### src/rtl/card_pkg.sv
// Shared card types and constants for the shoe-based dealer.
package card_pkg;
  typedef logic [3:0] rank_t;

  localparam rank_t RANK_NONE  = 4'd0;
  localparam rank_t RANK_ACE   = 4'd1;
  localparam rank_t RANK_JACK  = 4'd11;
  localparam rank_t RANK_QUEEN = 4'd12;
  localparam rank_t RANK_KING  = 4'd13;
  localparam int    NUM_RANKS  = 13;
  localparam int    SUITS      = 4;
  localparam int    DECK_CARDS = NUM_RANKS * SUITS;

  typedef enum logic {IDLE = 1'b0, SEARCH = 1'b1} shoe_state_t;
endpackage

### src/rtl/rank_cursor.sv
// Free-running rank cursor cycling Ace..King; the dealer samples it to pick a rank.
module rank_cursor
  import card_pkg::*;
(
  input  logic  clock,
  input  logic  resetb,
  output rank_t cursor
);
  rank_t cursor_r;

  // Mod-13 counter, 1..13, wrapping King back to Ace
  always_ff @(posedge clock or negedge resetb) begin
    if (!resetb) begin
      cursor_r <= RANK_ACE;
    end else if (cursor_r == RANK_KING) begin
      cursor_r <= RANK_ACE;
    end else begin
      cursor_r <= cursor_r + 4'd1;
    end
  end

  assign cursor = cursor_r;
endmodule

### src/rtl/card_shoe.sv
// Finite-shoe card dealer: one card per request, never more than 4*NUM_DECKS of a rank
// between shuffles. Ranks exhausted at the cursor are skipped by a cycle-by-cycle search.
module card_shoe
  import card_pkg::*;
#(
  parameter int NUM_DECKS = 1,
  parameter int CARD_W    = 4,
  localparam int LEFT_W   = $clog2(DECK_CARDS * NUM_DECKS + 1),
  localparam int COUNT_W  = $clog2(SUITS * NUM_DECKS + 1)
) (
  input  logic              clock,
  input  logic              resetb,
  input  logic              shuffle,
  input  logic              deal_req,
  output logic              deal_valid,
  output logic [CARD_W-1:0] card,
  output logic              busy,
  output logic [LEFT_W-1:0] cards_left,
  output logic              shoe_empty,
  output logic              deal_err
);
  localparam logic [COUNT_W-1:0] FULL_COUNT = COUNT_W'(SUITS * NUM_DECKS);
  localparam logic [LEFT_W-1:0]  FULL_LEFT  = LEFT_W'(DECK_CARDS * NUM_DECKS);

  shoe_state_t          state_r, state_n_s;
  rank_t                cursor_s;
  logic [3:0]           idx_s;
  logic [COUNT_W-1:0]   count_r [NUM_RANKS];
  logic [NUM_RANKS-1:0] avail_s;
  logic                 cur_avail_s, empty_s, take_s, err_s;
  logic [LEFT_W-1:0]    cards_left_r;
  logic [CARD_W-1:0]    card_r;
  logic                 deal_valid_r, deal_err_r, busy_r;

  rank_cursor u_cursor (
    .clock  (clock),
    .resetb (resetb),
    .cursor (cursor_s)
  );

  assign idx_s   = cursor_s - 4'd1;
  assign empty_s = (cards_left_r == '0);

  // Per-rank availability, selected by the current cursor
  always_comb begin
    avail_s = '0;
    for (int i = 0; i < NUM_RANKS; i++) begin
      avail_s[i] = (count_r[i] != '0);
    end
    cur_avail_s = avail_s[idx_s];
  end

  // Next-state and deal/error decisions; shuffle overrides everything
  always_comb begin
    state_n_s = state_r;
    take_s    = 1'b0;
    err_s     = 1'b0;
    if (shuffle) begin
      state_n_s = IDLE;
    end else begin
      case (state_r)
        IDLE: begin
          if (!deal_req) begin
            state_n_s = IDLE;
          end else if (empty_s) begin
            err_s = 1'b1;
          end else if (cur_avail_s) begin
            take_s = 1'b1;
          end else begin
            state_n_s = SEARCH;
          end
        end
        SEARCH: begin
          if (cur_avail_s) begin
            take_s    = 1'b1;
            state_n_s = IDLE;
          end else begin
            state_n_s = SEARCH;
          end
        end
        default: state_n_s = IDLE;
      endcase
    end
  end

  // FSM state register
  always_ff @(posedge clock or negedge resetb) begin
    if (!resetb) begin
      state_r <= IDLE;
    end else begin
      state_r <= state_n_s;
    end
  end

  // Shoe contents and registered handshake outputs
  always_ff @(posedge clock or negedge resetb) begin
    if (!resetb) begin
      for (int i = 0; i < NUM_RANKS; i++) begin
        count_r[i] <= FULL_COUNT;
      end
      cards_left_r <= FULL_LEFT;
      card_r       <= '0;
      deal_valid_r <= 1'b0;
      deal_err_r   <= 1'b0;
      busy_r       <= 1'b0;
    end else begin
      deal_valid_r <= take_s;
      deal_err_r   <= err_s;
      busy_r       <= (state_n_s == SEARCH);
      if (take_s) begin
        card_r <= CARD_W'(cursor_s);
      end
      for (int i = 0; i < NUM_RANKS; i++) begin
        if (shuffle) begin
          count_r[i] <= FULL_COUNT;
        end else if (take_s && (idx_s == 4'(i))) begin
          count_r[i] <= count_r[i] - COUNT_W'(1);
        end
      end
      if (shuffle) begin
        cards_left_r <= FULL_LEFT;
      end else if (take_s) begin
        cards_left_r <= cards_left_r - LEFT_W'(1);
      end
    end
  end

  assign deal_valid = deal_valid_r;
  assign deal_err   = deal_err_r;
  assign card       = card_r;
  assign busy       = busy_r;
  assign cards_left = cards_left_r;
  assign shoe_empty = empty_s;
endmodule

### config.mk
export PLATFORM = ihp-sg13g2
export DESIGN_NAME = card_shoe
export DESIGN_NICKNAME = d
export VERILOG_FILES = /design/src/rtl/card_pkg.sv /design/src/rtl/rank_cursor.sv /design/src/rtl/card_shoe.sv
export SDC_FILE = /design/constraint.sdc
export NUM_CORES = 1
export LEC_CHECK = 0
export BUFFER_PORTS_ARGS = -buffer_cell sg13g2_buf_2
export CORE_MARGIN = 20
export CORE_UTILIZATION = 54
export CTS_CLUSTER_DIAMETER = 60
export DETAILED_ROUTE_END_ITERATION = 8
export PLACE_DENSITY = 0.75
export SLEW_MARGIN = 10
export SYNTH_ARGS = -nofsm -noshare
export SYNTH_HDL_FRONTEND = slang
export SYNTH_SLANG_ARGS = --single-unit
### constraint.sdc
create_clock -name clock -period 1.5 [get_ports clock]
set_input_delay 0.225 -clock clock [delete_from_list [all_inputs] [get_ports clock]]
set_output_delay 0.225 -clock clock [all_outputs]
set_load 0.02 [all_outputs]
-- Word-level counts from Yosys, hierarchy flattened
Cells that the tools add are included.
- bits in registers: 56
- output and inout bits: 14
- logic and storage cells: 137
- add/sub/neg operators: 16
- order comparisons: 1
- equality and inequality tests: 13
- multiplexer cells: 45
- bitwise logic cells: 1
- reductions and logical operators: 42
- operators with widths (cell ; number):
    $mux W3 ; 26
    $reduce_bool A3 Y1 ; 13
    $sub A3 B1 Y3 const B ; 13
    $reduce_bool A2 Y1 ; 14
    $eq A4 B4 Y1 const B ; 6
    $eq A4 B3 Y1 const B ; 4
    $logic_and A1 B1 Y1 ; 13
    $mux W1 ; 13
    $mux W6 ; 2
    $eq A4 B2 Y1 const B ; 2
    $logic_not A6 Y1 ; 1
    $sub A6 B1 Y6 const B ; 1
    $lt A4 B5 Y1 const B ; 1
    $add A4 B1 Y4 const B ; 1
    $bmux W1 S4 ; 1
    $eq A4 B1 Y1 const B ; 1
    $logic_not A4 Y1 ; 1
    $mux W4 ; 1
    $pmux W1 S2 ; 2
    $sub A4 B1 Y4 const B ; 1
    $not A1 Y1 ; 1

-- Longest topological paths before layout
Gate-level depths: netlist of run 1.
- depth after elaboration: 11
- mapped depth: 12
- gate-level depth less buffers: 7

-- Hierarchy
A second synthesis of run 1 with hierarchy kept.
- cell total of the unflattened synthesis: 318
- area, all modules: 5267.1 µm²
- modules (own cells, without submodules) (module ; instances ; cells each ; area each (µm²)):
    card_shoe ; 1 ; 302 ; 4942.4
    rank_cursor ; 1 ; 16 ; 324.7

-- Worst setup path before layout of run 1
Ideal clock, no wire load.
- kind: flip-flop to flip-flop
- start: reg u_cursor.cursor_r[1], in the netlist u_cursor.cursor[1]
- end: reg count_r[33] in the netlist's numbering
- setup time: 0.122 ns
- arrival time: 1.450 ns
- data required time: 1.378 ns
- slack: -0.072 ns
- stages on the path, launching flop included: 11
- clock period less this slack: 1.572 ns
- cell sequence: dfrbpq_1 buf_8 nor2b_2 xnor2_1 nand2_2 o21ai_1 o21ai_1 buf_4 buf_8 nor3_1 mux2_1
- cells in the longest elaborated chain, start to end: 10
- elaborated cells on any way between the ends: 11
- classes of those cells: 1 x add/sub; 1 x eq/ne; 7 x mux; 2 x reduce/logical
- RTL lines (what ; RTL line ; text):
    from (decl) ; rank_cursor.sv:9 ; rank_t cursor_r;
    from (signal assigned) ; rank_cursor.sv:18 ; cursor_r <= cursor_r + 4'd1;
    $sub A4 B1 Y4 (*) ; card_shoe.sv:41 ; assign idx_s = cursor_s - 4'd1;
    $bmux W1 S4 ; card_shoe.sv:50 ; cur_avail_s = avail_s[idx_s];
    $mux W1 (implied by the code) ; card_shoe.sv:50 ;
    $mux W1 ; card_shoe.sv:67, card_shoe.sv:74 ;
    $mux W1 ; card_shoe.sv:65 ; end else if (empty_s) begin
    $mux W1 ; card_shoe.sv:63 ; if (!deal_req) begin
    $pmux W1 S2 ; card_shoe.sv:61 ; case (state_r)
    $mux W1 ; card_shoe.sv:58 ; if (shuffle) begin
    $logic_and A1 B1 Y1 (*) ; card_shoe.sv:116 ; end else if (take_s && (idx_s == 4'(i))) begin
    $reduce_bool A2 Y1 (no source line) (*) ; -- ;
    to (signal, indexed assignment) ; card_shoe.sv:117 ; count_r[i] <= count_r[i] - COUNT_W'(1);
    to (decl) ; card_shoe.sv:28 ; logic [COUNT_W-1:0] count_r [NUM_RANKS];
Every way passes the cells marked *; elsewhere a longest branch is shown, timed or not. The select of a mux whose other input is x is not followed.
A chain may end at the register's enable or synchronous reset.

-- Final worst setup path of run 1
- start: reg u_cursor.cursor_r[1], in the netlist u_cursor.cursor[1]
- end: reg cards_left_r[4], in the netlist cards_left[4]
- cells in the longest elaborated chain, start to end: 9
- RTL lines (what ; RTL line ; text):
    $sub A4 B1 Y4 (*) ; card_shoe.sv:41 ;
    $bmux W1 S4 (*) ; card_shoe.sv:50 ;
    $mux W1 (implied by the code) (*) ; card_shoe.sv:50 ;
    $mux W1 (*) ; card_shoe.sv:67, card_shoe.sv:74 ;
    $mux W1 ; card_shoe.sv:65 ;
    $mux W1 ; card_shoe.sv:63 ;
    $pmux W1 S2 (*) ; card_shoe.sv:61 ;
    $mux W1 (*) ; card_shoe.sv:58 ;
    $reduce_bool A2 Y1 (no source line) (*) ; -- ;
    to (signal assigned) ; card_shoe.sv:123 ; cards_left_r <= cards_left_r - LEFT_W'(1);
    to (decl) ; card_shoe.sv:31 ; logic [LEFT_W-1:0] cards_left_r;
Marks and branches as above.

==> results of run 1 <==
## cell families (layout without fill, tap and decap cells)
logic type,after synthesis,count (layout),share of synthesized area [%]
compound gates,74,74,13.6
flops,56,56,53.8
xor+xnor,3,3,0.854
simple gates,121,121,22.4
buf+inv,39,144,5.87
mux,10,10,3.56
## layer usage
metal | global-route usage (%) | vias up | part of all wire [%]
Metal1 | - | 1290 | -
Metal2 | 16.0 | 1123 | 54
Metal4 | 0 | 0 | 4.2
Metal3 | 10.2 | 64 | 42
Metal5 | 0 | - | 0
## per-stage QoR
| stage | hold WS [ns] | std cells | util (%) | TNS, ns | setup WS (ns) |
|---|---|---|---|---|---|
| after floorplan | 0.262 | 303 | - | -0.231 | -0.0527 |
| after global placement | 0.269 | 369 | 61.1 | -0.367 | -0.0463 |
| after detailed placement | 0.265 | 369 | 61.1 | -1.43 | -0.144 |
| after CTS | 0.141 | 389 | 63.8 | -0.00717 | -0.00449 |
| after global routing | 0.132 | 408 | 66.9 | -4.00 | -0.159 |
| final | 0.154 | 408 | 66.9 | -0.535 | -0.0691 |
## registers in the layout, indices dropped and copies added, names as in the netlist
signal and flops:
deal_err 1, busy 1, card 4, cards_left 6
u_cursor.cursor 4, deal_valid 1, count_r 39
## path summary, 6_finish.rpt
check | from | endpoint | slack, ns | depth (start not counted)
worst max-delay path | u_cursor.cursor[1]$_DFF_PN0_ | cards_left[4]$_DFFE_PN1P_ | -0.07 | 10
worst min-delay path | deal_req | deal_err$_DFF_PN0_ | 0.15 | 3
worst max register to register | u_cursor.cursor[1]$_DFF_PN0_ | cards_left[4]$_DFFE_PN1P_ | -0.07 | 10
worst min register to register | busy$_DFF_PN0_ | deal_err$_DFF_PN0_ | 0.29 | 1
max in group asynchronous | resetb | count_r[5]$_DFFE_PN1P_ | 0.88 | 3
min in group asynchronous | resetb | count_r[22]$_DFFE_PN0P_ | 0.20 | 1
## timing repair
item,4_1_cts,5_1_grt
endpoints found under the setup margin,33,45
gates resized for setup,9,32
setup buffers,12,20
gates cloned,0,0
pin swaps,4,21
hold buffers,0,0
## cell type report
| class | instances | share of cell area [%] |
|---|---|---|
| Multi-Input combinational cell | 208 | 35.1 |
| Sequential cell | 56 | 44.8 |
| Inverter | 22 | 1.95 |
| Clock buffer | 9 | 2.13 |
| Timing Repair Buffer | 113 | 16.1 |
## power groups by stage
stage / sequential [mW] / clock [mW] / combinational (mW)
after CTS: 2.06 / 0.535 / 0.150
after detailed placement: 2.09 / 0 / 0.147
after floorplan: 2.10 / 0 / 0.0671
after global placement: 2.09 / 0 / 0.143
final: 2.06 / 0.523 / 0.160
after global routing: 2.06 / 0.582 / 0.175
## layout by cell type, fill, tap and decap left out, drive strengths merged
master / instances
or4: 1
nor3: 7
buf: 122
xnor2: 3
a21o: 2
nand2: 13
or2: 8
nand4: 2
a22oi: 1
nor2b: 17
mux2: 10
nand2b: 7
and2: 3
nor2: 29
nor4: 9
o21ai: 43
and3: 1
inv: 22
dfrbpq: 56
nand3: 7
a221oi: 2
a21oi: 26
nand3b: 2
or3: 15
## critical path, cell delays in order (launching register included)
cell and delay, ns:
dfrbpq_2 0.23, buf_8 0.09, nor2b_2 0.09, nand4_1 0.12, a221oi_1 0.19, a221oi_1 0.09
o21ai_1 0.15, buf_4 0.16, buf_8 0.09, or2_1 0.09, mux2_1 0.16
==> results_dict.tcl, run 1 <==
set metrics [dict create \
    yosysWarnings 1 \
    pwr_density_cell_nw_per_um2 448 \
    yosysUniqueCellTypes 30 \
    dr.pass1.iters 4 \
    fp.dieW_um 137 \
    routedWlPerCell_um 22.7 \
    yosysTopAreaCell "dfrbpq_1" \
    clock_path_buffers 2 \
    fp-row-count 25 \
    cap_violations 0 \
    pwr-share-clk_pct 19.1 \
    metal3_length_um 3870 \
    violations "setup timing" \
    tightest_slew_ns 0.236 \
    core-area_um2 9160 \
    seq_area_frac_synth_pct 53.8 \
    place_area_um2 5600 \
    power_mw 2.74 \
    p_switching_mw 0.412 \
    wl_um 9260 \
    drv_fanout 0 \
    vias_per_cell 6.07 \
    drive_above_1_share_pct 16.9 \
    rsz0062_at_grt "yes" \
    cts_tree "done" \
    port_buffers 17 \
    netlist_top_cells_area "dfrbpq_1, o21ai_1, a21oi_1" \
    drcViolationCount 0 \
    crit_path_end_kind "register" \
    seq_power_share_pct 75.1 \
    die_h_um 137 \
    multi_input_area_um2 2150 \
    antenna_found_initial 0 \
    cts.clk_slew.worst_paths_ns 0.05 \
    required_ns 1.62 \
    clock_latency_ns 0.24 \
    status "finished with violations" \
    io_pins 18 \
    critPathLaunchType "register" \
    worstPathArrival_ns 1.69 \
    cts.htree.levels 3 \
    yosys-top-cells-count "dfrbpq_1, o21ai_1, nor2_1" \
    netlist_area_um2 5100 \
    drv_slew 0 \
    gr-total-overflow 0 \
    grtUsageTotal_pct 6.37 \
    synth_top_area_share_pct 53.8 \
    p_leak_nw 224 \
    cts_buffers 9 \
    hp-class "in2reg" \
    cts_root_buffer "buf_4" \
    cts.sinks 56 \
    grt_pass1_vias 2410 \
    nWellTaps 0 \
    hpwlAfterDp_um 6510 \
    seq_area_um2 2750 \
    synthMostInstantiatedCell "dfrbpq_1" \
    syn_nets 307 \
    grt_max_degree 9 \
    internal_power_mw 2.33 \
    avgSynthCellArea_um2 16.8 \
    fin_crit_ns 1.57 \
    layout.nets 414 \
    path_max_fanout 7 \
    fin_ws_ns -0.0691 \
    drt_iter0_markers 138 \
    wl_metal2_um 4990 \
    grt_pass1_wl_um 14000 \
    path_class "reg2reg" \
    n_fill_cell 445 \
    switching_share_pct 15.0 \
    hold_viol_final 0 \
    postRouteAntennaNets 0 \
    num_vias 2477 \
    fin_crit_sh_pct 105 \
    area_delta_synth_final_pct 20.2 \
    postLayoutCellArea_um2 6130 \
    setup_viol 17 \
    power_frac_comb_pct 5.8 \
    ir_drop_mv 2.84 \
    max_slew_margin_pct 90.6 \
    finClkSkew_ns 0.00859 \
    metal4_length_um 392 \
    synthCells 303 \
    synth_ff_type "dfrbpq_1" \
    antenna_cells 0 \
    fmax_ghz 0.637 \
    dieArea_um2 18800 \
    ys_ff_latch 56 \
    gp_congestion 0.506 \
    initial_core_util_pct 55.7 \
]
No activity file was read; power rests on OpenSTA's default activity.
==> inputs of run 2 (changes only) <==
==> constraint.sdc (replaced) <==
create_clock -name clock -period 1.3 [get_ports clock]
set_input_delay 0.195 -clock clock [delete_from_list [all_inputs] [get_ports clock]]
set_output_delay 0.195 -clock clock [all_outputs]
set_load 0.02 [all_outputs]
==> run 2 against run 1 <==
The flow still finishes with violations (setup timing). Maximum frequency grew 2.3%. Sequential power grew 16%. Cell area grew 5.7%. Register-to-register slack lost 0.16 ns. Sequential cell count is the same. Utilization grew 3.8 points. Critical path type unchanged.
==> results_dict.tcl, run 2 (synthesized netlist as in run 1, its figures left out) <==
set metrics [dict create \
    status "finished with violations" \
    violations "setup timing" \
    required_ns 1.42 \
    layout.nets 439 \
    cts.htree.levels 3 \
    antenna_found_initial 0 \
    postLayoutCellArea_um2 6480 \
    hpwlAfterDp_um 6970 \
    cts.clk_slew.worst_paths_ns 0.05 \
    grt_pass1_wl_um 15300 \
    final_common_cell "buf_1" \
    path_class "reg2reg" \
    seq_power_share_pct 73.9 \
    nWellTaps 0 \
    crit_path_end_kind "register" \
    drive_above_1_share_pct 18.2 \
    p_switching_mw 0.498 \
    dieArea_um2 18800 \
    final_util_pct 70.7 \
    power_mw 3.21 \
    fp.dieW_um 137 \
    clock_path_buffers 2 \
    cts.sinks 56 \
    hp-class "in2reg" \
    grt_max_degree 9 \
    pwr-share-clk_pct 19.2 \
    crit_buf_inv 3 \
    drv_fanout 0 \
    port_buffers 17 \
    setup-tns-final_ns -8.11 \
    internal_power_mw 2.72 \
    die_h_um 137 \
    drt_iter0_markers 183 \
    setup_viol 49 \
    place_area_um2 5860 \
    vias_per_cell 5.88 \
    dpl.cell_count 405 \
    stdcell_count 433 \
    fin_crit_sh_pct 118 \
    place_ws_ns -0.309 \
    initial_core_util_pct 55.7 \
    fin_ws_ns -0.234 \
    postRouteAntennaNets 0 \
    drv_slew 0 \
    largest_reg_flops 39 \
    cts_tree "done" \
    final_cell_mix "buf_1, dfrbpq_1, o21ai_1" \
    ir_drop_mv 6.75 \
    gp_congestion 0.473 \
    crit_slowest_cell "dfrbpq_2" \
    top_register "count_r" \
    grtUsageTotal_pct 7.00 \
    tightest_slew_ns 0.242 \
    critPathLaunchType "register" \
    p_leak_nw 207 \
    io_pins 18 \
    antenna_cells 0 \
    finClkSkew_ns 0.00920 \
    rsz0062_at_grt "yes" \
    cts_buffers 9 \
    cap_violations 0 \
    power_frac_comb_pct 6.9 \
    fp-row-count 25 \
    worstPathArrival_ns 1.65 \
    gr-total-overflow 0 \
    path_max_fanout 7 \
    critical_path.top_delay_family "compound AO/OA/AOI/OAI gates" \
    cp_cell_sequence "nor2b_2 -> xnor2_1 -> buf_1 -> a221oi_1 -> o21ai_1 -> buf_2 -> buf_8 -> or3_1 -> mux2_1" \
    core-area_um2 9160 \
    fin_crit_ns 1.53 \
    num_vias 2546 \
    cts_hold_buf 0 \
    max_slew_margin_pct 90.4 \
    wl_um 9610 \
    hold_viol_final 0 \
    cts_root_buffer "buf_4" \
    switching_share_pct 15.5 \
    dr.pass1.iters 5 \
    hold_ws_ns 0.116 \
    fmax_ghz 0.652 \
    pwr_density_cell_nw_per_um2 496 \
    routedWlPerCell_um 22.2 \
    drcViolationCount 0 \
    grt_pass1_vias 2541 \
    clock_latency_ns 0.24 \
    area_delta_synth_final_pct 27.1 \
    slowest_delay_ns 0.23 \
]
==> run 2: path summary, 6_finish.rpt <==
path	from	end	slack [ns]	cells after the start
worst max-delay path	u_cursor.cursor[0]$_DFF_PN1_	count_r[25]$_DFFE_PN0P_	-0.23	9
worst min-delay path	shuffle	cards_left[3]$_DFFE_PN0P_	0.12	2
worst max register to register	u_cursor.cursor[0]$_DFF_PN1_	count_r[25]$_DFFE_PN0P_	-0.23	9
worst min register to register	busy$_DFF_PN0_	deal_err$_DFF_PN0_	0.29	1
max in group asynchronous	resetb	count_r[20]$_DFFE_PN1P_	0.69	3
min in group asynchronous	resetb	count_r[28]$_DFFE_PN0P_	0.34	2
==> run 2: final cells by class <==
type,count,area [um^2]
Sequential cell,56,2750
Fill cell,427,2680
Multi-Input combinational cell,208,2190
Timing Repair Buffer,138,1300
Clock buffer,9,131
Inverter,22,120
==> run 2: what timing repair did <==
item | 4_1_cts | 5_1_grt
pin swaps | 24 | 29
setup buffers | 19 | 11
gates resized for setup | 34 | 27
endpoints found under the setup margin | 51 | 51
==> run 2: power groups by stage <==
stage          Combinational (mW)  Sequential [mW]  Clock [mW]
2_1_floorplan              0.0774             2.42           0
3_3_place_gp                0.178             2.40           0
3_5_place_dp                0.183             2.41           0
4_1_cts                     0.210             2.37       0.620
5_1_grt                     0.241             2.37       0.686
6_report                    0.223             2.38       0.616
==> run 2: metal layers <==
layer | global-route usage, % | up-vias | wire [um] | share of wire, %
Metal5 | 0 | - | 0 | 0
Metal4 | 0.148 | 0 | 425 | 4.4
Metal3 | 10.1 | 76 | 3830 | 40
Metal1 | - | 1345 | - | -
Metal2 | 18.9 | 1125 | 5350 | 56
==> inputs of run 3 (changes only) <==
--- a/config.mk
+++ b/config.mk
@@ -7,10 +7,10 @@
 export LEC_CHECK = 0
 export BUFFER_PORTS_ARGS = -buffer_cell sg13g2_buf_2
 export CORE_MARGIN = 20
-export CORE_UTILIZATION = 54
+export CORE_UTILIZATION = 55
 export CTS_CLUSTER_DIAMETER = 60
 export DETAILED_ROUTE_END_ITERATION = 8
-export PLACE_DENSITY = 0.75
+export PLACE_DENSITY = 0.73
 export SLEW_MARGIN = 10
 export SYNTH_ARGS = -nofsm -noshare
 export SYNTH_HDL_FRONTEND = slang
==> constraint.sdc (replaced) <==
create_clock -name clock -period 1.6 [get_ports clock]
set_input_delay 0.24 -clock clock [delete_from_list [all_inputs] [get_ports clock]]
set_output_delay 0.24 -clock clock [all_outputs]
set_load 0.02 [all_outputs]
==> run 3 against run 2 <==
Cell count fell by 15%. Critical path depth unchanged. Clock power decreased by 19%. Largest cell class unchanged. The flow now finishes without violations. Highest routed layer unchanged. Largest power group unchanged. Via count decreased by 10%. Critical endpoint is now count_r[31]$_DFFE_PN0P_.
==> results_dict.tcl, run 3 (synthesized netlist as in run 1, its figures left out) <==
set metrics [dict create \
    grtUsageTotal_pct 6.53 \
    crit_path_end_kind "register" \
    hp-class "in2reg" \
    cts.sinks 56 \
    antenna_cells 0 \
    grt_max_degree 9 \
    postLayoutCellArea_um2 5680 \
    drcViolationCount 0 \
    area_delta_synth_final_pct 11.3 \
    finClkSkew_ns 0.00561 \
    p_leak_nw 219 \
    path_max_fanout 7 \
    vias_per_cell 6.21 \
    gp_congestion 0.500 \
    rsz0062_at_grt "yes" \
    largest_reg_flops 39 \
    internal_power_mw 2.18 \
    hold_viol_final 0 \
    cap_violations 0 \
    final_cell_mix "dfrbpq_1, buf_1, o21ai_1" \
    port_buffers 17 \
    clock_path_buffers 2 \
    postRouteAntennaNets 0 \
    hold_ws_ns 0.173 \
    seq_power_share_pct 75.2 \
    nWellTaps 0 \
    ir_drop_mv 3.92 \
    place_area_um2 5430 \
    layout.nets 374 \
    cp_cell_sequence "nor2b_2 -> xnor2_1 -> nand2_2 -> o21ai_1 -> o21ai_1 -> buf_4 -> buf_8 -> nor4_2 -> mux2_1" \
    switching_share_pct 15.1 \
    io_pins 18 \
    worstPathArrival_ns 1.69 \
    critPathLaunchType "register" \
    pwr-share-clk_pct 19.4 \
    routedWlPerCell_um 22.8 \
    required_ns 1.73 \
    clock_latency_ns 0.24 \
    cts.clk_slew.worst_paths_ns 0.05 \
    fin_crit_sh_pct 97.1 \
    fmax_ghz 0.644 \
    cts_hold_buf 0 \
    final_common_cell "dfrbpq_1" \
    cts.htree.levels 3 \
    num_vias 2286 \
    gr-total-overflow 0 \
    grt_pass1_wl_um 13400 \
    cts_buffers 9 \
    fp-row-count 24 \
    core-area_um2 8710 \
    antenna_found_initial 0 \
    status "finished, final reports clean" \
    grt_pass1_vias 2337 \
    power_mw 2.57 \
    dr.pass1.iters 4 \
    drv_fanout 0 \
    tightest_slew_ns 0.229 \
    fp.dieW_um 136 \
    p_switching_mw 0.389 \
    drv_slew 0 \
    final_util_pct 65.2 \
    dpl.cell_count 351 \
    cp_common_cell "o21ai_1" \
    initial_core_util_pct 58.6 \
    die_h_um 136 \
    fin_crit_ns 1.55 \
    max_slew_margin_pct 90.9 \
    cts_root_buffer "buf_4" \
    power_frac_comb_pct 5.4 \
    wl_um 8390 \
    drt_iter0_markers 114 \
    stdcell_count 368 \
    hpwlAfterDp_um 6320 \
    pwr_density_cell_nw_per_um2 452 \
    setup_viol 0 \
    crit_slowest_cell "dfrbpq_2" \
    cts_tree "done" \
    dieArea_um2 18600 \
    drive_above_1_share_pct 12.0 \
    path_class "reg2reg" \
    slowest_delay_ns 0.22 \
    top_register "count_r" \
]
## run 3: layout make-up
type	instances	area (um^2)
Inverter	22	120
Timing Repair Buffer	73	604
Fill cell	426	3030
Sequential cell	56	2750
Clock buffer	9	131
Multi-Input combinational cell	208	2080
## run 3: through the flow
step / TNS (ns) / worst slack, ns
final: 0 / 0.0463
after global routing: -0.161 / -0.0428
after CTS: 0 / 0.00510
after detailed placement: -0.0184 / -0.0176
after global placement: 0 / 0.0664
after floorplan: 0 / 0.0280
## run 3: metal layers
metal / vias to the layer above / part of all wire [%] / track usage [%] / wire length (um)
Metal3: 21 / 47 / 10.9 / 3920
Metal2: 1057 / 52 / 15.8 / 4330
Metal4: 0 / 1.6 / 0 / 135
Metal5: - / 0 / 0 / 0
Metal1: 1208 / - / - / -
## run 3: worst paths after layout
kind                       slack [ns]                          from  cells past startpoint                        end
max                              0.05  u_cursor.cursor[0]$_DFF_PN1_                      9    count_r[31]$_DFFE_PN0P_
min                              0.17                      deal_req                      3         deal_err$_DFF_PN0_
max reg2reg                      0.05  u_cursor.cursor[0]$_DFF_PN1_                      9    count_r[31]$_DFFE_PN0P_
min reg2reg                      0.29       count_r[26]$_DFFE_PN1P_                      2    count_r[26]$_DFFE_PN1P_
max in group asynchronous        0.89                        resetb                      3  cards_left[2]$_DFFE_PN1P_
min in group asynchronous        0.25                        resetb                      1    count_r[20]$_DFFE_PN1P_
## run 3: power groups by stage
| stage | combinational (mW) | clock (mW) | sequential, mW |
|---|---|---|---|
| after floorplan | 0.0623 | 0 | 1.96 |
| after global placement | 0.130 | 0 | 1.96 |
| after detailed placement | 0.132 | 0 | 1.96 |
| after CTS | 0.134 | 0.511 | 1.93 |
| after global routing | 0.153 | 0.557 | 1.93 |
| final | 0.138 | 0.497 | 1.93 |
## run 3: repair_timing
item,4_1_cts,5_1_grt
resized for setup,1,11
cloned,0,0
setup endpoints to repair,3,32
setup buffers,4,5
pin swaps,0,11
## run 3: critical path, delay by kind of cell, from the launching register on
kind,cells,cell delay (ns)
muxes,1,0.20
buffers and inverters,2,0.19
and+or+nand+nor,3,0.40
xor gates and xnor gates,1,0.17
DFF,1,0.22
AOI/OAI and AO/OA,2,0.27
